This run uses the IHP SG13G2 PDK with a modified .lib file. The gates' delay, capacitance and power values were changed, so the results differ from those of the original IHP SG13G2. The other PDK files (.lef, .gds, wire RC) are unchanged.

### src/rtl/mac_tx_arbiter.sv
// mac_tx_arbiter: frame-level arbiter sharing the MAC TX payload byte stream
// among NUM_SRC producers. A grant is held until the owner's eof byte is
// accepted, so frames never interleave.
//
// Build option: define MAC_TX_ARB_STRICT_PRIO_EN to select the lowest-index
// requester instead of round-robin (source 0 can then starve the others).
//
// Handshake: a byte moves on a cycle where valid && ready are both high.
// Valid never waits on ready; ready may depend combinationally on valid only
// through the grant (src_ready[g] is a straight copy of mac_ready).
module mac_tx_arbiter #(
    parameter int NUM_SRC = 4,
    parameter int IDW     = $clog2(NUM_SRC)
) (
    input  logic                 clk,
    input  logic                 reset,
    input  logic [NUM_SRC-1:0]   src_valid,
    input  logic [NUM_SRC*8-1:0] src_data,
    input  logic [NUM_SRC-1:0]   src_eof,
    output logic [NUM_SRC-1:0]   src_ready,
    input  logic                 mac_ready,
    output logic                 mac_valid,
    output logic [7:0]           mac_data,
    output logic                 mac_eof,
    output logic                 busy,
    output logic [IDW-1:0]       grant_id,
    output logic                 frame_done
);

    typedef enum logic {
        IDLE = 1'b0,
        XFER = 1'b1
    } state_t;

    state_t         state;
    logic [IDW-1:0] winner;
    logic           any_req;
    logic           accept;

`ifdef MAC_TX_ARB_STRICT_PRIO_EN
    // Lowest-index requester wins.
    always_comb begin
        winner  = '0;
        any_req = 1'b0;
        for (int i = 0; i < NUM_SRC; i++) begin
            if (!any_req && src_valid[i]) begin
                winner  = IDW'(i);
                any_req = 1'b1;
            end
        end
    end
`else
    localparam int            CW    = IDW + 1;
    localparam logic [CW-1:0] NUM_C = CW'(NUM_SRC);

    logic [IDW-1:0] last;
    logic [CW-1:0]  cand;

    // First requester searching upward from last+1; one extra bit plus an
    // explicit wrap keeps the search correct for non-power-of-two NUM_SRC.
    always_comb begin
        winner  = '0;
        any_req = 1'b0;
        cand    = '0;
        for (int k = 1; k <= NUM_SRC; k++) begin
            cand = {1'b0, last} + CW'(k);
            if (cand >= NUM_C) begin
                cand = cand - NUM_C;
            end
            if (!any_req && src_valid[cand[IDW-1:0]]) begin
                winner  = cand[IDW-1:0];
                any_req = 1'b1;
            end
        end
    end
`endif

    // Combinational byte path from the granted source; gated while idle.
    always_comb begin
        src_ready = '0;
        mac_valid = 1'b0;
        mac_data  = 8'h00;
        mac_eof   = 1'b0;
        if (state == XFER) begin
            mac_valid           = src_valid[grant_id];
            mac_data            = src_data[{grant_id, 3'b000} +: 8];
            mac_eof             = src_eof[grant_id];
            src_ready[grant_id] = mac_ready;
        end
    end

    assign accept     = mac_valid & mac_ready;
    assign frame_done = accept & mac_eof;

    // Grant FSM: arbitrate in IDLE, hold the grant in XFER until eof is taken.
    always_ff @(posedge clk) begin
        if (reset) begin
            state    <= IDLE;
            grant_id <= '0;
            busy     <= 1'b0;
`ifndef MAC_TX_ARB_STRICT_PRIO_EN
            last     <= IDW'(NUM_SRC - 1);
`endif
        end else begin
            case (state)
                IDLE: begin
                    if (any_req) begin
                        grant_id <= winner;
`ifndef MAC_TX_ARB_STRICT_PRIO_EN
                        last     <= winner;
`endif
                        busy     <= 1'b1;
                        state    <= XFER;
                    end
                end
                XFER: begin
                    if (accept && mac_eof) begin
                        busy  <= 1'b0;
                        state <= IDLE;
                    end
                end
                default: begin
                    busy  <= 1'b0;
                    state <= IDLE;
                end
            endcase
        end
    end

endmodule

### config.mk
export PLATFORM = ihp-sg13g2
export DESIGN_NAME = mac_tx_arbiter
export DESIGN_NICKNAME = d
export VERILOG_FILES = /design/src/rtl/mac_tx_arbiter.sv
export SDC_FILE = /design/constraint.sdc
export NUM_CORES = 1
export LEC_CHECK = 0
export BUFFER_PORTS_ARGS = -buffer_cell sg13g2_buf_1
export CORE_AREA = 30 30 93 96
export CTS_CLUSTER_DIAMETER = 50
export DETAILED_ROUTE_END_ITERATION = 10
export DIE_AREA = 0 0 123 126
export GPL_TIMING_DRIVEN = 0
export LIB_FILES = /design/modified/sg13g2_stdcell_typ_1p20V_25C.lib
export PLACE_DENSITY_LB_ADDON = 0.25
export SKIP_LAST_GASP = 1
export SYNTH_ARGS = -nofsm -noshare
export SYNTH_HDL_FRONTEND = slang
export SYNTH_SLANG_ARGS = --single-unit
### constraint.sdc
create_clock -name clk -period 2.5 [get_ports clk]
set_clock_uncertainty 0.1 [all_clocks]
set_input_delay 0.75 -clock clk [delete_from_list [all_inputs] [get_ports clk]]
set_output_delay 0.75 -clock clk [all_outputs]
set_load 0.05 [all_outputs]
### ihp-sg13g2_excerpts/config.mk
# Some lines of ihp-sg13g2/config.mk
# The design's config.mk overrides what is set with ?=.
export DONT_USE_CELLS += \
sg13g2_lgcp_1 \
sg13g2_sighold \
sg13g2_slgcp_1 \
sg13g2_dfrbp_2
export IO_PLACER_V ?= Metal2
export IO_PLACER_H ?= Metal3
export CORE_MARGIN ?= 17.5
export PLACE_DENSITY ?= 0.65
export MIN_ROUTING_LAYER    ?= Metal2
export MAX_ROUTING_LAYER    ?= Metal5
### ihp-sg13g2_excerpts/tech.lef
# Some lines of ihp-sg13g2/lef/sg13g2_tech.lef
LAYER Metal1
  TYPE ROUTING ;
  DIRECTION HORIZONTAL ;
  PITCH 0.42 ;
  WIDTH 0.16 ;
END Metal1
LAYER Metal2
  TYPE ROUTING ;
  DIRECTION VERTICAL ;
  PITCH 0.48 ;
  WIDTH 0.20 ;
END Metal2
LAYER Metal3
  TYPE ROUTING ;
  DIRECTION HORIZONTAL ;
  PITCH 0.42 ;
  WIDTH 0.20 ;
END Metal3
LAYER Metal4
  TYPE ROUTING ;
  DIRECTION VERTICAL ;
  PITCH 0.48 ;
  WIDTH 0.20 ;
END Metal4
LAYER Metal5
  TYPE ROUTING ;
  DIRECTION HORIZONTAL ;
  PITCH 0.42 ;
  WIDTH 0.20 ;
END Metal5
# Some lines of ihp-sg13g2/lef/sg13g2_stdcell.lef
SITE CoreSite
  CLASS CORE ;
  SIZE 0.48 BY 3.78 ;
END CoreSite
### ihp-sg13g2_excerpts/setRC.tcl
# Some lines of ihp-sg13g2/setRC.tcl
# kohm/um and pF/um, for estimates until the routed wires are extracted.
set_layer_rc -layer Metal2 -resistance 2.53519E-03 -capacitance 1.69121E-04
set_layer_rc -layer Metal3 -resistance 1.54329E-03 -capacitance 1.82832E-04
set_layer_rc -layer Metal4 -resistance 6.31424E-04 -capacitance 1.66454E-04
set_layer_rc -layer Metal5 -resistance 6.84051E-04 -capacitance 8.57431E-05
set_wire_rc -signal -resistance 2.07259E-03 -capacitance 1.73072E-04
set_wire_rc -clock -resistance 2.48603E-03 -capacitance 1.44812E-04
### ihp-sg13g2_excerpts/modified/cells.lib
/* modified .lib: these are not the original PDK's values */
/* An excerpt, not the whole library; the values are the modified ones that the flow read. Cells:
   for some kinds of gate, the type with the most total area after synthesis of run 1. Some cells of
   the worst setup path after layout of run 1 are included. Delay tables are given for some arcs of
   that path, cut to the rows and columns near its slews and loads. Further tables are examples,
   with their first few index points only. Other cells, attributes and tables are omitted. */
/* /design/modified/sg13g2_stdcell_typ_1p20V_25C.lib (modified) */
library (sg13g2_stdcell_typ_1p20V_25C) {
  delay_model : table_lookup;
  capacitive_load_unit (1,pf);
  leakage_power_unit : "1pW";
  time_unit : "1ns";
  voltage_unit : "1V";
  nom_voltage : 1.2;
  power_lut_template (POWER_7x7ds1) {
    variable_1 : input_transition_time;
    variable_2 : total_output_net_capacitance;
  }
  lu_table_template (TIMING_DELAY_7x7ds1) {
    variable_1 : input_net_transition;
    variable_2 : total_output_net_capacitance;
  }
  power_lut_template (passive_POWER_7x1ds1) {
    variable_1 : input_transition_time;
  }
  cell (sg13g2_a21oi_1) {
    area : 9.072;
    cell_leakage_power : 179.729;
    pin (Y) {
      direction : "output";
      function : "!((A1*A2)+B1)";
      timing () {
        related_pin : "A1";
        timing_sense : negative_unate;
        timing_type : combinational;
        cell_rise (TIMING_DELAY_7x7ds1) {
          index_1 ("0.0186, 0.0966");
          index_2 ("0.001, 0.0234, 0.039");
          values ( \
            "0.0384664, 0.146536, 0.220364", \
            "0.0595712, 0.173153, 0.247328" \
          );
        }
      }
    }
    pin (A1) {
      direction : "input";
      capacitance : 0.00343587;
    }
    pin (A2) {
      direction : "input";
      capacitance : 0.00347642;
    }
    pin (B1) {
      direction : "input";
      capacitance : 0.00328125;
    }
  }
  cell (sg13g2_and2_1) {
    area : 9.072;
    cell_leakage_power : 172.013;
    pin (X) {
      direction : "output";
      function : "(A*B)";
      timing () {
        related_pin : "A";
        timing_sense : positive_unate;
        timing_type : combinational;
        cell_rise (TIMING_DELAY_7x7ds1) {
          index_1 ("0.0186, 0.0966, 0.174");
          index_2 ("0.001, 0.0234, 0.039");
          values ( \
            "0.0623196, 0.126977, 0.168058", \
            "0.092578, 0.15815, 0.19916", \
            "0.112434, 0.178783, 0.220005" \
          );
        }
      }
      internal_power () {
        related_pin : "B";
        rise_power (POWER_7x7ds1) {
          index_1 ("0.0186, 0.0966");
          index_2 ("0.001, 0.0234");
          values ( \
            "0.00834359, 0.00877333", \
            "0.00808036, 0.00846505" \
          );
        }
      }
    }
    pin (A) {
      direction : "input";
      capacitance : 0.00249171;
    }
    pin (B) {
      direction : "input";
      capacitance : 0.0024854;
    }
  }
  cell (sg13g2_buf_4) {
    area : 14.5152;
    cell_leakage_power : 350.848;
    pin (X) {
      direction : "output";
      function : "A";
      timing () {
        related_pin : "A";
        timing_sense : positive_unate;
        timing_type : combinational;
        cell_rise (TIMING_DELAY_7x7ds1) {
          index_1 ("0.0186, 0.0966");
          index_2 ("0.001, 0.0936, 0.156");
          values ( \
            "0.0878697, 0.181625, 0.236213", \
            "0.139577, 0.234799, 0.289102" \
          );
        }
      }
    }
    pin (A) {
      direction : "input";
      capacitance : 0.00440556;
    }
  }
  cell (sg13g2_dfrbpq_1) {
    area : 48.9888;
    cell_leakage_power : 959.77;
    pin (Q) {
      direction : "output";
      function : "IQ";
      timing () {
        related_pin : "CLK";
        timing_sense : non_unate;
        timing_type : rising_edge;
        cell_rise (TIMING_DELAY_7x7ds1) {
          index_1 ("0.0186, 0.0966");
          index_2 ("0.001, 0.0234");
          values ( \
            "0.190701, 0.270298", \
            "0.236537, 0.316836" \
          );
        }
      }
    }
    pin (CLK) {
      direction : "input";
      capacitance : 0.0034621;
      internal_power () {
        rise_power (passive_POWER_7x1ds1) {
          index_1 ("0.0186, 0.0966");
          values ( \
            "0.0130352, 0.0125794" \
          );
        }
      }
    }
    pin (D) {
      direction : "input";
      capacitance : 0.00177452;
    }
    pin (RESET_B) {
      direction : "input";
      capacitance : 0.00635832;
    }
    ff (IQ,IQN) {
      clear : "RESET_B'";
      clocked_on : "CLK";
      next_state : "D";
    }
  }
  cell (sg13g2_inv_1) {
    area : 5.4432;
    cell_leakage_power : 76.8639;
    pin (Y) {
      direction : "output";
      function : "!(A)";
      timing () {
        related_pin : "A";
        timing_sense : negative_unate;
        timing_type : combinational;
        cell_fall (TIMING_DELAY_7x7ds1) {
          index_1 ("0.0966, 0.174, 0.3294");
          index_2 ("0.001, 0.0234, 0.039");
          values ( \
            "0.0321442, 0.0954585, 0.12594", \
            "0.0408295, 0.123035, 0.158899", \
            "0.0518142, 0.1643, 0.210566" \
          );
        }
      }
    }
    pin (A) {
      direction : "input";
      capacitance : 0.00375636;
    }
  }
  cell (sg13g2_mux4_1) {
    area : 38.1024;
    cell_leakage_power : 567.269;
    pin (X) {
      direction : "output";
      function : "(A0*(!S0*!S1))+(A1*(S0*!S1))+(A2*(!S0*S1))+(A3*(S0*S1))";
      timing () {
        related_pin : "A0";
        timing_sense : positive_unate;
        timing_type : combinational;
        cell_rise (TIMING_DELAY_7x7ds1) {
          index_1 ("0.0186, 0.0966, 0.174");
          index_2 ("0.001, 0.0234");
          values ( \
            "0.114119, 0.180255", \
            "0.14147, 0.207718", \
            "0.164342, 0.231377" \
          );
        }
      }
      internal_power () {
        related_pin : "S1";
        rise_power (POWER_7x7ds1) {
          index_1 ("0.0186, 0.0966, 0.174");
          index_2 ("0.001, 0.0234");
          values ( \
            "0.00818012, 0.00850924", \
            "0.00850286, 0.0089015", \
            "0.008802, 0.00910351" \
          );
        }
      }
    }
    pin (A0) {
      direction : "input";
      capacitance : 0.00331106;
    }
    pin (A1) {
      direction : "input";
      capacitance : 0.00328409;
    }
    pin (A2) {
      direction : "input";
      capacitance : 0.00330945;
    }
    pin (A3) {
      direction : "input";
      capacitance : 0.00338294;
    }
    pin (S0) {
      direction : "input";
      capacitance : 0.00981605;
    }
    pin (S1) {
      direction : "input";
      capacitance : 0.00597148;
    }
  }
  cell (sg13g2_nand2b_1) {
    area : 9.072;
    cell_leakage_power : 133.763;
    pin (Y) {
      direction : "output";
      function : "!(!A_N*B)";
      timing () {
        related_pin : "A_N";
        timing_sense : positive_unate;
        timing_type : combinational;
        cell_rise (TIMING_DELAY_7x7ds1) {
          index_1 ("0.0186, 0.0966, 0.174");
          index_2 ("0.001, 0.0234, 0.039");
          values ( \
            "0.04636, 0.104631, 0.143365", \
            "0.0760426, 0.134822, 0.173722", \
            "0.0947628, 0.154079, 0.192918" \
          );
        }
      }
    }
    pin (A_N) {
      direction : "input";
      capacitance : 0.00233187;
    }
    pin (B) {
      direction : "input";
      capacitance : 0.00314638;
    }
  }
  cell (sg13g2_nor3_1) {
    area : 9.072;
    pin (Y) {
      direction : "output";
      function : "!(A+B+C)";
      timing () {
        related_pin : "B";
        timing_sense : negative_unate;
        timing_type : combinational;
        cell_rise (TIMING_DELAY_7x7ds1) {
          index_1 ("0.0186, 0.0966");
          index_2 ("0.001, 0.0234, 0.039");
          values ( \
            "0.0962939, 0.364723, 0.549354", \
            "0.130252, 0.403507, 0.588635" \
          );
        }
      }
    }
    pin (A) {
      direction : "input";
      capacitance : 0.0033723;
    }
    pin (B) {
      direction : "input";
      capacitance : 0.00338493;
    }
    pin (C) {
      direction : "input";
      capacitance : 0.00324661;
    }
  }
  cell (sg13g2_nor4_2) {
    area : 21.7728;
    cell_leakage_power : 351.182;
    pin (Y) {
      direction : "output";
      function : "!(A+B+C+D)";
    }
    pin (A) {
      direction : "input";
      capacitance : 0.00644995;
    }
    pin (B) {
      direction : "input";
      capacitance : 0.00640322;
    }
    pin (C) {
      direction : "input";
      capacitance : 0.00635271;
    }
    pin (D) {
      direction : "input";
      capacitance : 0.00619805;
    }
  }
  cell (sg13g2_o21ai_1) {
    area : 9.072;
    cell_leakage_power : 131.706;
    pin (Y) {
      direction : "output";
      function : "!((A1+A2)*B1)";
      timing () {
        related_pin : "A1";
        timing_sense : negative_unate;
        timing_type : combinational;
        cell_rise (TIMING_DELAY_7x7ds1) {
          index_1 ("0.0186, 0.0966, 0.174");
          index_2 ("0.001, 0.0234");
          values ( \
            "0.0949149, 0.31755", \
            "0.135395, 0.363565", \
            "0.161715, 0.402946" \
          );
        }
      }
    }
    pin (A1) {
      direction : "input";
      capacitance : 0.00340527;
    }
    pin (A2) {
      direction : "input";
      capacitance : 0.00337401;
    }
    pin (B1) {
      direction : "input";
      capacitance : 0.00324173;
    }
  }
  cell (sg13g2_or3_1) {
    area : 12.7008;
    cell_leakage_power : 192.638;
    pin (X) {
      direction : "output";
      function : "(A+B+C)";
      timing () {
        related_pin : "A";
        timing_sense : positive_unate;
        timing_type : combinational;
        cell_rise (TIMING_DELAY_7x7ds1) {
          index_1 ("0.0186, 0.0966, 0.174");
          index_2 ("0.001, 0.0234, 0.039");
          values ( \
            "0.0684298, 0.140129, 0.186461", \
            "0.111769, 0.183886, 0.230176", \
            "0.141233, 0.214508, 0.260758" \
          );
        }
      }
    }
    pin (A) {
      direction : "input";
      capacitance : 0.00267206;
    }
    pin (B) {
      direction : "input";
      capacitance : 0.00260346;
    }
    pin (C) {
      direction : "input";
      capacitance : 0.00247517;
    }
  }
  cell (sg13g2_tiehi) {
    area : 7.2576;
    cell_leakage_power : 73.7439;
    pin (L_HI) {
      direction : "output";
      function : "1";
    }
  }
}
The following results are with the modified .lib, not the original.
-- Yosys cells after proc, flatten, opt, wreduce, memory -nomap -nowiden
Cells that the tools add are included.
Widths: inputs -> output; s select.
- register bits after elaboration: 6
- bits of input ports: 43
- output and inout port bits: 18
- $add $sub $neg: 8
- order comparisons: 10
- equality and inequality tests: 2
- shift operators: 1
- multiplexer cells: 36
- bitwise operators: 4
- reduce and logical (&&, ||, !) cells: 10
- operators by type and width (cell ; count):
    $shiftx 32x6->8 ; 1
    $mux 1 ; 17
    $mux 2 ; 8
    $lt 2x3->1 const B ; 5
    $bmux 1 s2 ; 6
    $ge 3x3->1 const B ; 4
    $mux 8 ; 1
    $sub 2x1->2 const B ; 4
    $add 2x2->3 const B ; 2
    $logic_and 1x1->1 ; 5
    $and 4x4->4 ; 1
    $mux 4 ; 1
    $pmux 1 s2 ; 2
    $reduce_and 2->1 ; 2
    $add 2x1->3 const B ; 1
    $add 2x3->3 const B ; 1
    $logic_not 1->1 ; 3
    $and 1x1->1 ; 2
    $demux 1 s2 ; 1
    $ge 2x1->1 const B ; 1
    $ne 2x1->1 const B ; 1
    $ne 2x2->1 const B ; 1
    $not 1->1 ; 1

-- Logic depth before layout (Yosys ltp)
Gate-level depths: netlist of run 1.
- word-level depth: 17
- gate-level depth with buffers: 4
- gate-level depth less buffers: 4

-- Least setup slack after synthesis of run 1
Ideal clock, no wire load.
- kind: register -> output
- start: register grant_id[0]
- end: output port src_ready[1]
- arrival time: 1598 ps
- required time: 1650 ps
- setup slack: 52 ps
- cell stages (with the launch flop): 5
- path through: dfrbpq_1 -> buf_4 -> buf_4 -> inv_1 -> nor3_1
- word-level cells in the longest chain between the ends: 6
- elaborated cells between the ends (all ways): 7
- those cells by class: order compare (2); mux (3); bitwise (1); reduce/logical (1)
- RTL lines (what ; RTL line ; text):
    start, declared ; 26 ; output logic [IDW-1:0] grant_id,
    start signal, assigned ; 108 ; grant_id <= winner;
    $lt 2x3->1 (implied by the code) / $ge 2x1->1 (equally long branches) ; 88 ; src_ready[grant_id] = mac_ready;
    $logic_and 1x1->1 (implied by the code) ; 88 ;
    $mux 1 (implied by the code) ; 88 ;
    $demux 1 s2 (*) ; 88 ;
    $and 4x4->4 (no line) (*) ; -- ;
    $mux 4 (*) ; 84 ; if (state == XFER) begin
    end, declared ; 20 ; output logic [NUM_SRC-1:0] src_ready,
Every way passes the cells marked *; elsewhere a longest branch is shown, timed or not.

-- Worst setup path in the final report of run 1
Ends and elaborated chain as after synthesis.

-- Use of the excerpt's cells after synthesis of run 1
- cells by type (library cell ; count ; area (sq um)):
    mux4_1 ; 10 ; 381.0
    dfrbpq_1 ; 6 ; 293.9
    and2_1 ; 10 ; 90.7
    o21ai_1 ; 6 ; 54.4
    a21oi_1 ; 5 ; 45.4
    buf_4 ; 3 ; 43.5
    nor4_2 ; 2 ; 43.5
    nand2b_1 ; 4 ; 36.3
    inv_1 ; 5 ; 27.2
    nor3_1 ; 3 ; 27.2
    or3_1 ; 2 ; 25.4
    tiehi ; 1 ; 7.3
    other types (12) ; 18 ; 168.7
    total ; 75 ; 1244.6

-- Cell delays on the worst setup path of the routed design of run 1
Loads are pin plus wire capacitance. Wire resistance can move a delay away from a plain table lookup.
- kind: register -> output
- clock arrival at the launching flip-flop: 0.1913 ns
- arcs (library cell ; timing arc ; transitions ; input wire delay (ns) ; slew at the input (ns) ; fanout ; load (pF) ; cell delay (ns) ; output arrival (ns)):
    dfrbpq_1 ; CLK to Q ; rise to rise ; 0.0000 ; 0.0569 ; 2 ; 0.0087 ; 0.2406 ; 0.4319
    buf_4 ; A to X ; rise to rise ; 0.0000 ; 0.0549 ; 5 ; 0.0581 ; 0.1697 ; 0.6016
    buf_4 ; A to X ; rise to rise ; 0.0006 ; 0.0904 ; 3 ; 0.0254 ; 0.1605 ; 0.7627
    buf_2 ; A to X ; rise to rise ; 0.0002 ; 0.0536 ; 8 ; 0.0824 ; 0.2391 ; 1.0020
    inv_1 ; A to Y ; rise to fall ; 0.0012 ; 0.2150 ; 2 ; 0.0081 ; 0.0724 ; 1.0757
    nor3_1 ; B to Y ; fall to rise ; 0.0000 ; 0.0516 ; 1 ; 0.0048 ; 0.1568 ; 1.2325
    buf_1 ; A to X ; rise to rise ; 0.0000 ; 0.1414 ; 1 ; 0.0544 ; 0.3069 ; 1.5394
- arrival time: 1.5406 ns
- required time: 1.6500 ns
- setup slack: 0.1094 ns

The following results are with the modified .lib, not the original.
==> results.json, run 1 <==
{
  "status": "finished, final reports clean",
  "netSwitchingPower_w": 0.0001465,
  "synth.cell_area_um2": 1245,
  "cp-end-kind": "output pin",
  "tns_ns": 0,
  "taps": 0,
  "reg2reg_from": "state$_SDFF_PP0_",
  "crit_required_ns": 1.65,
  "synthXorXnorAreaFrac": 0,
  "leakagePower_nw": 188.8,
  "die_w_um": 123,
  "netlist-cell-type-count": 24,
  "post-route-period-util": 0.9562,
  "cts-root-buf": "buf_2",
  "initial_core_util": 0.3104,
  "diodes": 0,
  "worst_ep_arrival_time_ns": 1.54,
  "cts_buffer_depth": 2,
  "r2r_cells": 4,
  "p_per_area_nw_per_um2": 257.3,
  "placed_cells": 144,
  "clk_pin_slew_ns": 0.06,
  "cp-start-kind": "flop",
  "setup_viol": 0,
  "ys_top_cells_by_area": "mux4_1, dfrbpq_1, and2_1",
  "hold_path.class": "flop to flop",
  "crit_type": "flop to output pin",
  "wirelength_um": 4598,
  "maxCapViolations": 0,
  "syn_inst": 75,
  "port_buffers": 60,
  "overflow": 0,
  "whs_path_depth": 2,
  "wl_per_cell_um": 31.28,
  "swShare": 0.3176,
  "dr.pass1.iters": 4,
  "numClockSinks": 6,
  "yosysTopAreaCell": "mux4_1",
  "dieArea_um2": 15500,
  "ys_warn_count": 1,
  "share_comb_of_total_power": 0.491,
  "fp.coreArea_um2": 4010,
  "fin_util": 0.4471,
  "fin_area_um2": 1793,
  "drv_fanout": 0,
  "grt_pass1_wl_um": 6523,
  "intPower_w": 0.0003145,
  "hpwl_um": 4171,
  "viasPerCell": 5.408,
  "synthMuxAreaShare": 0.3061,
  "hold_buffers": 0,
  "place_congestion": 0.6071,
  "pwr-share-seq": 0.380,
  "clkLatencyLatePin_ns": 0.19,
  "grt_pass1_vias": 841,
  "pwr-share-clk": 0.130,
  "rsz0062_at_grt": "no",
  "drive_gt1_frac": 0.1429,
  "dpl_cell_area_um2": 1745,
  "vias": 795,
  "drt-initial-drc-count": 48,
  "finalCriticalPeriod_ns": 2.391,
  "slew_headroom": 0.8265,
  "grt_use_total": 0.03937,
  "final_antenna_net_count": 0,
  "row_count": 17,
  "peakVddDrop_mv": 2.645,
  "yosysTopAreaCellShare": 0.3061,
  "worstMarginPinSlew_ns": 0.4351,
  "synth.avg_cell_area_um2": 16.60,
  "yosysSeqAreaShare": 0.2362,
  "maxSlewViolCount": 0,
  "antenna_found_initial": 0,
  "die_h_um": 126,
  "synthFlopType": "dfrbpq_1",
  "fmax_mhz": 418.3,
  "drc": 0,
  "ys_ff_latch": 6,
  "area_growth_pct": 44.02,
  "grt_max_degree": 9,
  "finalNetCount": 192,
  "io_pins": 61,
  "hold_viol": 0,
  "cts_tree": "built",
  "ctsHtreeMaxLevel": 1,
  "stdcell_count": 147,
  "crit_start": "grant_id[0]$_SDFFE_PP0P_",
  "crit_fanout": 8,
  "yosys.area_share.simple": 0.2843,
  "worstHoldStart": "last[0]$_SDFFE_PP1P_",
  "synth_compound_area_frac": 0.09910,
  "synth_comb_area_leader": "multiplexers",
  "cts_buffers": 3
}
cells by family after synthesis:
family | count (synthesis)
buf+inv | 10
mux | 10
compound gates | 13
other cells | 1
simple gates | 35
flops | 6
per-stage QoR:
step	worst slack, ns	hold slack (ns)	total power (W)
after global placement	0.05574	0.3312	0.0003898
final	0.1094	0.3419	0.0004612
after floorplan	0.05158	0.2861	0.0003339
after global routing	0.02066	0.3918	0.0004784
after CTS	0.03306	0.3487	0.0004572
after detailed placement	0.04017	0.3282	0.0003979
path summary, 6_finish.rpt:
kind / slack (ns) / endpoint
max: 0.11 / src_ready[1]
min: 0.34 / last[0]$_SDFFE_PP1P_
min reg2reg: 0.34 / last[0]$_SDFFE_PP1P_
max reg2reg: 1.03 / last[0]$_SDFFE_PP1P_
routing by layer:
layer | share of wire | GRT usage | wire length (µm)
Metal2 | 0.46 | 0.08425 | 2123
Metal3 | 0.54 | 0.07407 | 2468
Metal4 | 0.0013 | 0 | 6
Metal5 | 0 | 0 | 0
placed cells by master (no fill, tap or decap):
master	count
buf_1	55
buf_2	14
mux4_1	10
and2_1	10
o21ai_1	6
dfrbpq_1	6
tiehi	6
inv_1	5
nor2_1	5
a21oi_1	5
nand2b_1	4
buf_4	3
nor3_1	3
nand3_1	2
nor4_2	2
or3_1	2
nand2_1	1
and4_1	1
nor4_1	1
a21o_1	1
nand3b_1	1
nor2_2	1
or2_2	1
a22oi_1	1
nor2b_1	1
sequential cells by signal (all words and copies together), names as in the netlist:
register / flops
state: 1
busy: 1
grant_id: 2
last: 2
area by class of cell:
cell class,instances,area (µm²)
multi-input cells,58,858.2
tie cells,6,43.55
flip-flops and latches,6,293.9
clock buffers,3,27.22
repair buffers,64,484.4
fillers,247,2217
inverters,5,27.22
plain buffers,5,58.06
Yosys cell counts, drive strengths merged (2+ instances only):
| cell | count |
|---|---|
| and2 | 10 |
| mux4 | 10 |
| dfrbpq | 6 |
| nor2 | 6 |
| o21ai | 6 |
| a21oi | 5 |
| buf | 5 |
| inv | 5 |
| nand2b | 4 |
| nor3 | 3 |
| nor4 | 3 |
| nand3 | 2 |
| or3 | 2 |
what timing repair did:
item                                   4_1_cts  5_1_grt
pin swaps                                    0        0
gates resized for setup                      1       10
endpoints found under the hold margin        0        0
setup buffers                                0        0
setup endpoints to repair                    6       11
power by group through the flow:
stage                     logic (W)  registers, W  clock network [W]
after floorplan            0.000149      0.000185                  0
after global routing       0.000240      0.000176          0.0000629
after global placement     0.000213      0.000177                  0
after detailed placement   0.000221      0.000177                  0
after CTS                  0.000221      0.000175          0.0000608
final                      0.000226      0.000175          0.0000597
worst max-delay path, stage by stage (launching register included):
cell	delay, ns
dfrbpq_1	0.24
buf_4	0.17
buf_4	0.16
buf_2	0.24
inv_1	0.07
nor3_1	0.16
buf_1	0.31
(Power assumes the default switching activity.)
==> inputs of run 2 (changes only) <==
- CORE_AREA: 30 30 93 96 -> unset
- CORE_MARGIN: unset -> 30
- CORE_UTILIZATION: unset -> 23
- CTS_CLUSTER_DIAMETER: 50 -> unset
- DIE_AREA: 0 0 123 126 -> unset
The following results are with the modified .lib, not the original.
==> results.json, run 2 (synthesis gave the netlist of run 1 again) <==
{
  "cts_buffer_depth": 2,
  "wirelength_um": 4696,
  "die_h_um": 133.6,
  "ctsHtreeMaxLevel": 1,
  "dr.pass1.iters": 4,
  "final_cell_mix": "buf_1, buf_2, mux4_1, and2_1",
  "post-route-period-util": 0.9583,
  "slew_headroom": 0.8498,
  "final_antenna_net_count": 0,
  "viasPerCell": 5.347,
  "grt_max_degree": 9,
  "io_pins": 61,
  "drive_gt1_frac": 0.1497,
  "grt_pass1_vias": 845,
  "place_ws_ns": 0.04647,
  "port_buffers": 60,
  "cts-root-buf": "buf_4",
  "top_regs": "grant_id: 2 flops, last: 2 flops",
  "crit_fanout": 8,
  "grt_use_total": 0.03397,
  "worst_ep_arrival_time_ns": 1.55,
  "initial_core_util": 0.2375,
  "status": "finished, final reports clean",
  "hold_viol": 0,
  "numClockSinks": 6,
  "cp-start-kind": "flop",
  "fin_area_um2": 1811,
  "cts_buffers": 3,
  "crit_required_ns": 1.65,
  "row_count": 19,
  "vias": 786,
  "wl_per_cell_um": 31.95,
  "area_growth_pct": 45.48,
  "n_fill_cell": 357,
  "peakVddDrop_mv": 1.751,
  "maxCapViolations": 0,
  "hpwl_um": 4280,
  "fp.coreArea_um2": 5240,
  "postCtsSetupBuffers": 0,
  "taps": 0,
  "maxSlewViolCount": 0,
  "placed_cells": 144,
  "clkLatencyLatePin_ns": 0.20,
  "tns_ns": 0,
  "cp-end-kind": "output pin",
  "finalCriticalPeriod_ns": 2.396,
  "hold_path.class": "flop to flop",
  "finalNetCount": 192,
  "clk_pin_slew_ns": 0.04,
  "setup_viol": 0,
  "overflow": 0,
  "cts_tree": "built",
  "antenna_found_initial": 0,
  "dieArea_um2": 17840,
  "rsz0062_at_grt": "no",
  "fmax_mhz": 417.4,
  "p_per_area_nw_per_um2": 271.4,
  "worstMarginPinSlew_ns": 0.3767,
  "drv_fanout": 0,
  "worst_slack_ns": 0.1043,
  "stdcell_count": 147,
  "layout_commonest_cell": "buf_1",
  "leakagePower_nw": 281.4,
  "dpl_cell_area_um2": 1745,
  "diodes": 0,
  "crit_type": "flop to output pin",
  "place_congestion": 0.6301,
  "grt_pass1_wl_um": 6400,
  "die_w_um": 133.6,
  "drc": 0,
  "drt-initial-drc-count": 42
}
-- run 2: cell count changes in the layout (fill, tap and decap cells not counted) --
| cell | previous run | this run |
|---|---|---|
| buf_1 | 55 | 54 |
| buf_4 | 3 | 6 |
| buf_2 | 14 | 12 |
-- run 2: final cells by class --
type / instances / area, µm² / share of cell area
clock buffers: 3 / 43.55 / 0.02405
tie cells: 6 / 43.55 / 0.02405
flip-flops and latches: 6 / 293.9 / 0.1623
inverters: 5 / 27.22 / 0.01503
plain buffers: 5 / 58.06 / 0.03206
repair buffers: 64 / 486.3 / 0.2685
multi-input cells: 58 / 858.2 / 0.4739
-- run 2: path summary, 6_finish.rpt --
check | slack [ns] | end | start | depth (start not counted)
hold reg to reg | 0.35 | last[0]$_SDFFE_PP1P_ | last[0]$_SDFFE_PP1P_ | 2
hold / removal | 0.35 | last[0]$_SDFFE_PP1P_ | last[0]$_SDFFE_PP1P_ | 2
setup reg to reg | 1.07 | last[0]$_SDFFE_PP1P_ | state$_SDFF_PP0_ | 4
setup / recovery | 0.10 | src_ready[1] | grant_id[0]$_SDFFE_PP0P_ | 6
-- run 2: timing repair --
action | CTS | global route
gates resized for setup | 2 | 10
pin swaps | 0 | 0
setup endpoints to repair | 8 | 10
hold buffers | 0 | 0
-- run 2: per-stage QoR --
stage                       util  total power, W  hold slack [ns]
after global routing      0.3456       0.0005116           0.3818
after CTS                 0.3421       0.0004895           0.3545
after floorplan                -       0.0003339           0.2861
after global placement    0.3276       0.0003911           0.3386
final                     0.3456       0.0004914           0.3465
after detailed placement  0.3331       0.0003987           0.3390
-- run 2: routing by layer --
layer   vias to the layer above  routed length (µm)  global-route usage
Metal1                      430                   -                   -
Metal4                        0                   1                   0
Metal3                        2                2673             0.06992
Metal2                      354                2022             0.06455
Metal5                        -                   0                   0
-- run 2: where the power goes --
group | switching, W | internal (W)
registers | 0.00000843 | 0.000167
clock network | 0.0000242 | 0.0000646
logic | 0.000114 | 0.000113
-- run 2: worst max-delay path, stage by stage (launching register included) --
cell and delay (ns):
dfrbpq_1 0.23, buf_4 0.17, buf_4 0.16, buf_2 0.24, inv_1 0.07, nor3_1 0.15, buf_1 0.31
